--- config.mk ---
export PLATFORM = ihp-sg13g2
export DESIGN_NAME = req_arbiter
export DESIGN_NICKNAME = d
export VERILOG_FILES = /design/src/rtl/req_arbiter.sv
export SDC_FILE = /design/constraint.sdc
export NUM_CORES = 1
export LEC_CHECK = 0
export BUFFER_PORTS_ARGS = -buffer_cell sg13g2_buf_2
export CORE_AREA = 25 25 88 91
export DETAILED_ROUTE_END_ITERATION = 10
export DIE_AREA = 0 0 113 116
export SKIP_CTS_REPAIR_TIMING = 1
export SLEW_MARGIN = 30
export SYNTH_ARGS = -nofsm -noshare
export SYNTH_HDL_FRONTEND = slang
export SYNTH_SLANG_ARGS = --single-unit
--- constraint.sdc ---
create_clock -name clk -period 1 [get_ports clk]
set_clock_uncertainty 0.1 [all_clocks]
set_input_delay 0.2 -clock clk [delete_from_list [all_inputs] [get_ports clk]]
set_output_delay 0.2 -clock clk [all_outputs]
set_load 0.05 [all_outputs]
--- src/rtl/req_arbiter.sv ---
// req_arbiter: N-way request arbiter with fixed-priority and round-robin modes.
// The grant is registered and one-hot, and it stays with its owner while the
// owner keeps requesting. When other requesters are waiting, the owner is
// forced to rotate after MAX_HOLD consecutive cycles.
module req_arbiter #(
   parameter int N        = 4,
   parameter int MAX_HOLD = 8,
   parameter int IDW      = $clog2(N)
) (
   input  logic           clk,
   input  logic           rst,
   input  logic           mode,
   input  logic [N-1:0]   req,
   output logic [N-1:0]   gnt,
   output logic           gnt_valid,
   output logic [IDW-1:0] gnt_id
);

   localparam int HW = $clog2(MAX_HOLD + 1);

   typedef enum logic {
      IDLE,
      GRANT
   } state_t;

   state_t         state;
   logic [IDW-1:0] rr_ptr;
   logic [HW-1:0]  hold_cnt;

   logic [N-1:0]   cand;
   logic           cand_any;
   logic [IDW-1:0] win_fp;
   logic [IDW-1:0] win_rr;
   logic [IDW-1:0] win;
   logic           rr_found;
   int unsigned    scan_idx;
   logic [N-1:0]   win_oh;
   logic [IDW-1:0] win_next;
   logic           owner_req;
   logic           hold_full;
   logic           do_grant;
   logic           do_drop;

   // gnt is the one-hot code of the owner in GRANT and zero in IDLE.
   // Masking req with ~gnt therefore excludes the current owner, and it is
   // a no-op when the arbiter is idle.
   assign cand     = req & ~gnt;
   assign cand_any = |cand;

   // Winner search: highest set index, or the first set index found
   // scanning upward from rr_ptr with wrap-around.
   always_comb begin
      win_fp   = '0;
      win_rr   = '0;
      rr_found = 1'b0;
      scan_idx = 0;
      for (int unsigned i = 0; i < N; i++) begin
         if (cand[IDW'(i)]) win_fp = IDW'(i);
      end
      for (int unsigned i = 0; i < N; i++) begin
         scan_idx = (32'(rr_ptr) + i) % N;
         if (!rr_found && cand[IDW'(scan_idx)]) begin
            win_rr   = IDW'(scan_idx);
            rr_found = 1'b1;
         end
      end
      win = mode ? win_rr : win_fp;
   end

   // One-hot code of the winner, and the pointer value that follows it.
   always_comb begin
      win_oh = '0;
      for (int unsigned i = 0; i < N; i++) begin
         win_oh[i] = (IDW'(i) == win);
      end
      win_next = (win == IDW'(N - 1)) ? '0 : win + IDW'(1);
   end

   // Decide whether this cycle takes a new winner or drops to idle.
   always_comb begin
      owner_req = req[gnt_id];
      hold_full = (hold_cnt >= HW'(MAX_HOLD));
      do_grant  = 1'b0;
      do_drop   = 1'b0;
      case (state)
         IDLE:    do_grant = cand_any;
         GRANT: begin
            if (!owner_req) begin
               do_grant = cand_any;
               do_drop  = !cand_any;
            end else if (hold_full) begin
               do_grant = cand_any;
            end
         end
         default: do_drop = 1'b1;
      endcase
   end

   // Arbiter FSM with registered grant outputs, rotation pointer and hold counter.
   always_ff @(posedge clk) begin
      if (rst) begin
         state     <= IDLE;
         gnt       <= '0;
         gnt_valid <= 1'b0;
         gnt_id    <= '0;
         rr_ptr    <= '0;
         hold_cnt  <= '0;
      end else if (do_grant) begin
         state     <= GRANT;
         gnt       <= win_oh;
         gnt_valid <= 1'b1;
         gnt_id    <= win;
         rr_ptr    <= win_next;
         hold_cnt  <= HW'(1);
      end else if (do_drop) begin
         state     <= IDLE;
         gnt       <= '0;
         gnt_valid <= 1'b0;
      end else if (state == GRANT) begin
         // The owner keeps the grant. At the limit with nobody waiting,
         // the count restarts instead of the grant being dropped.
         if (hold_full) hold_cnt <= HW'(1);
         else           hold_cnt <= hold_cnt + HW'(1);
      end
   end

endmodule

# Yosys cells after proc, flatten, opt, wreduce, memory -nomap -nowiden
# Index checks and enable logic that the tools add are counted.
[totals]
out_inout_bits = 7
inputBits = 7
wordCells = 75
reg_bits = 13
[classes]
bitwise_logic = 4
addsub = 5
order_cmp = 6
mux = 35
n_eq_ne = 5
n_reduce_logical = 14
[op_table]
columns = ["op", "count"]
rows = [
  ["$mux W1", 18],
  ["$mux W2", 8],
  ["$lt A2 B3 Y1 const B", 5],
  ["$mux W4", 3],
  ["$bmux W1 S2", 5],
  ["$add A2 B1 Y2 const B", 2],
  ["$add A2 B2 Y2 const B", 2],
  ["$add A4 B1 Y4 const B", 1],
  ["$and A4 B4 Y4", 1],
  ["$eq A2 B2 Y1 const A", 2],
  ["$ge A4 B4 Y1 const B", 1],
  ["$logic_not A1 Y1", 4],
  ["$not A4 Y4", 1],
  ["$reduce_and A2 Y1", 2],
  ["$reduce_bool A2 Y1", 2],
  ["$reduce_or A4 Y1", 1],
  ["$logic_and A1 B1 Y1", 3],
  ["$eq A1 B2 Y1 const A", 1],
  ["$eq A2 B2 Y1 const B", 1],
  ["$logic_not A2 Y1", 1],
  ["$ne A2 B2 Y1 const B", 1],
  ["$not A1 Y1", 2],
  ["$pmux W1 S2", 1],
  ["$reduce_or A2 Y1", 1],
]

# Longest topological paths before layout
[depth]
word_depth = 17
depth_mapped = 6
depth_no_buf = 6

# Least setup slack after synthesis
# No wires, ideal clock.
[synth_timing]
path_type = "reg-to-reg"
startpoint = "register gnt_id[0]"
endpoint = "register gnt[3]"
period_less_slack_ps = 1323
path_stages_with_launch = 7
setup_ps = 124
n_path_buf = 0
arrival_ps = 1099
path_slack_ps = -323
t_required_ps = 776
cell_sequence = "dfrbpq_1 -> mux4_1 -> nand3b_1 -> and2_2 -> and2_1 -> a22oi_1 -> nor2_1"
[synth_via]
elab_chain_len = 5
word_cells_on_any_way = 8
cone_classes = "mux (7); reduce/logical (1)"
[synth_rtl]
columns = ["item", "line_no", "source"]
rows = [
  ["start, declared", "16", "output logic [IDW-1:0] gnt_id"],
  ["start signal, assigned", "112", "gnt_id <= win;"],
  ["$bmux W1 S2 (*)", "81", "owner_req = req[gnt_id];"],
  ["$mux W1 (not written as such) (*)", "81", ""],
  ["$mux W1", "88", "if (!owner_req) begin"],
  ["$pmux W1 S2 or $mux W1 (tied branches)", "85", "case (state)"],
  ["$mux W4 or $reduce_bool A2 Y1 (tied branches)", "-", ""],
  ["end signal, assigned", "110", "gnt <= win_oh;"],
  ["end, declared", "14", "output logic [N-1:0] gnt,"],
]
# Every way passes the cells marked *; elsewhere a longest branch is shown, timed or not. The select of a mux whose other input is x is not followed.
# A chain may end at the register's enable or synchronous reset.

# Worst setup path in the final report
[layout_timing]
startpoint = "register gnt[2]"
endpoint = "register rr_ptr[1]"
[layout_via]
elab_chain_len = 17
word_cells_on_any_way = 33
cone_classes = "add/sub (1); eq/ne (1); mux (22); bitwise (2); reduce/logical (7)"
[layout_rtl]
columns = ["item", "line_no", "source"]
rows = [
  ["$not A4 Y4 (*)", "47", "assign cand = req & ~gnt;"],
  ["$and A4 B4 Y4 (*)", "47", ""],
  ["$bmux W1 S2", "62", "if (!rr_found && cand[IDW'(scan_idx)]) begin"],
  ["$mux W1 (not written as such)", "62", ""],
  ["$mux W1", "62", ""],
  ["$logic_not A1 Y1", "62", ""],
  ["$logic_and A1 B1 Y1", "62", ""],
  ["$mux W1", "62", ""],
  ["$logic_not A1 Y1", "62", ""],
  ["$logic_and A1 B1 Y1", "62", ""],
  ["$mux W1", "62", ""],
  ["$logic_not A1 Y1", "62", ""],
  ["$logic_and A1 B1 Y1", "62", ""],
  ["$mux W2", "62", ""],
  ["$mux W2", "67", "win = mode ? win_rr : win_fp;"],
  ["$add A2 B1 Y2 or $eq A2 B2 Y1 (tied branches)", "76", "win_next = (win == IDW'(N - 1)) ? '0 : win + IDW'(1);"],
  ["$mux W2", "76", ""],
  ["end signal, assigned", "113", "rr_ptr <= win_next;"],
  ["end, declared", "27", "logic [IDW-1:0] rr_ptr;"],
]
# Marks and branches as above.

==> impl_results.md <==
- Initial core utilization: around a third
- Hold Path Class: in2reg
- Synth-to-layout area growth: 46.80%
- Routed Antenna Nets: 0
- Initial antenna violation count: 0
- First-pass GRT wire length: between 4 and 5 mm
- Yosys top cell by area: dfrbpq_1
- Synth top cells by count: 13 x dfrbpq_1, 12 x nor2_1, 10 x a21oi_1
- CTS tree: built
- Sequential-to-total area share from yosys stat: about 47%
- Post-synth top flop: dfrbpq_1
- Total CTS buffers: 3
- Die width: roughly 110 µm
- Synth top area share: 46.81%
- Yosys reg bits: 13
- H-tree levels: 1
- CP max-delay cell: dfrbpq_2
- Final worst path period share: 122.0%
- I/O pin count: 14
- 1st-pass router iterations: 4
- Syn Inst Count: 90
- Leak Pwr: between 100 and 150 nW
- WP buf/inv: 2
- Failing checks: setup timing
- Die ar.: 13110 µm²
- Crit-path most repeated cell: a221oi_1
- RSZ-0062 raised after global routing: true
- Area contributors post-synth: dfrbpq_1 47%, a21oi_1 6.7%, nor2_1 6.4%, o21ai_1 6.0%, a22oi_1 4.0%
- Crit start category: flip-flop
- Pwr dens: between 700 and 800 nW/µm²
- GRT Total Usage: about 3.3%
- Skew-Pair Late Insertion Delay: roughly 180 ps
- Number of global-route vias before repair: 787
- Warnings from Yosys: 1
- Worst R2R Path Depth: 8
- Final Critical Period: 1220 ps
- Root buffer cell: buf_2
- Arr. time, crit path: between 1000 and 1500 ps
- Post-DP HPWL: ~2.4 mm
- Inserted Diodes: 0
- Net count, final: ~170
- Post-Syn Area: 1361 µm²
- CP Capture Type: flip-flop
- Hold Crit Endpoint: hold_cnt[0]
- Drt initial violations: 67
- Well Taps: 0
- Final setup viols: 13
- R2R Path End: rr_ptr[1]
- Status: finished, violations left
- Max Fanout on Critical Path: 4
- Routed Wire Length: roughly 3.1 mm
- Max-fanout violation count: 0
- FF-to-FF setup slack: -220 ps
- Routed vias/inst: ~5.3
- Worst r2r src: gnt[2]
- Die Ht: 116 µm
- Crit path max-delay family: compound AO/OA/AOI/OAI gates
- Largest net degree at the start of global routing: 8
- Max Cap Viol: 0
- Most common cell in the netlist: dfrbpq_1
- Slew headroom: just over 90%
- Core ar.: 4010 µm²
- Worst-path clk slew: roughly 80 ps
- Slew @ Worst Pin: slightly below 200 ps
- Synth cell types: 22
- Synthesized area per cell: roughly 15 µm²
- Total gr overflow: 0
- Metal2 wire length: about 1.9 mm
- Count of final hold-check violations: 0
- Hold path depth: 2
- Setup CP Type: reg2reg
- Worst Path Required: 970 ps
- Routed via count: 841
- F_max: approximately 0.82 GHz
- DR WL/cell: about 20 µm
- Post-layout util: about half
- CTS max path bufs: 2
- Fill cell count: between 200 and 300
- # port buffers: 13
- CTS sink cnt: 13
- Final hold slack: ~55 ps
- Metal4 WL post-DR: between 40 and 50 µm
- Final Slew Violations: 0
- Peak VDD IR: between 0.005 and 0.006 V
- Final GP Congestion: 0.4723
- Setup WS post-layout: -220.4 ps
- Hold Startpoint: rst
- Metal3 Wirelength: 1.194 mm
- Crit-path max cell delay: between 200 and 250 ps
- Post-place setup slack: -238.0 ps
- CP cell instances: nand2b_2, buf_1, a221oi_1, a221oi_1, buf_2, a21o_1, a21oi_2, nor3_2
- Share of cells above drive strength 1: between 20% and 30%
- DRC viols: 0
- Row count: 17
layout make-up:
type	count	area (µm²)	share of cell area (%)
clock inverter	1	5.443	0.2725
inverter	7	38.10	1.907
sequential	13	647.7	32.43
clock buffer	3	27.22	1.362
timing repair buffer	54	477.2	23.89
multi-input combinational	68	707.6	35.42
tie	13	94.35	4.723
through the flow:
stage	power, mW	area, µm²	std cells	TNS, ps
2_1_floorplan	1.083	1457	102	-1989
3_3_place_gp	1.244	1802	145	-2216
3_5_place_dp	1.251	1802	145	-2282
4_1_cts	1.417	1834	149	-1736
5_1_grt	1.568	1998	159	-3113
6_report	1.491	1998	159	-2139
power breakdown:
group,switching [mW],total [mW],internal (mW)
registers,0.0387,0.823,0.784
logic,0.270,0.495,0.225
clock network,0.110,0.174,0.0635
sequential cells by signal, summed over array words and instances (netlist names):
register  count
gnt           4
gnt_id        2
hold_cnt      4
rr_ptr        2
state         1
placed cells by master, fill, tap and decap left out, types with 5 or more instances in the layout:
master and instances:
inv_1 8, dfrbpq_1 7, buf_2 15, a22oi_1 5, nor2_1 10, o21ai_1 9
dfrbpq_2 6, nand2_1 5, a21oi_1 7, buf_1 37, tiehi 13
routing by layer:
| metal | share of wire, % | vias up | GRT usage (%) |
|---|---|---|---|
| Metal1 | - | 454 | - |
| Metal2 | 61 | 374 | 8.861 |
| Metal5 | 0 | - | 0 |
| Metal3 | 38 | 13 | 4.619 |
| Metal4 | 1.3 | 0 | 0 |
cells by family after synthesis:
kind of cell	share of synthesized area [%]
AO/OA/AOI/OAI	19.72
buffers and inverters	3.334
flip-flops	46.81
multiplexers	2.800
other	0.5334
AND/OR/NAND/NOR	26.80
worst max-delay path by stage:
| stage | to | depth (start not counted) | from |
|---|---|---|---|
| 4_1_cts | hold_cnt[1] | 7 | gnt[3] |
| 5_1_grt | gnt[3] | 8 | gnt[2] |
| 6_report | rr_ptr[1] | 8 | gnt[2] |
| 3_5_place_dp | gnt[3] | 8 | req[1] |
| 2_1_floorplan | hold_cnt[2] | 6 | gnt[0] |
| 3_3_place_gp | gnt[3] | 8 | req[1] |
Note: power is estimated with default switching activity, not from simulation.
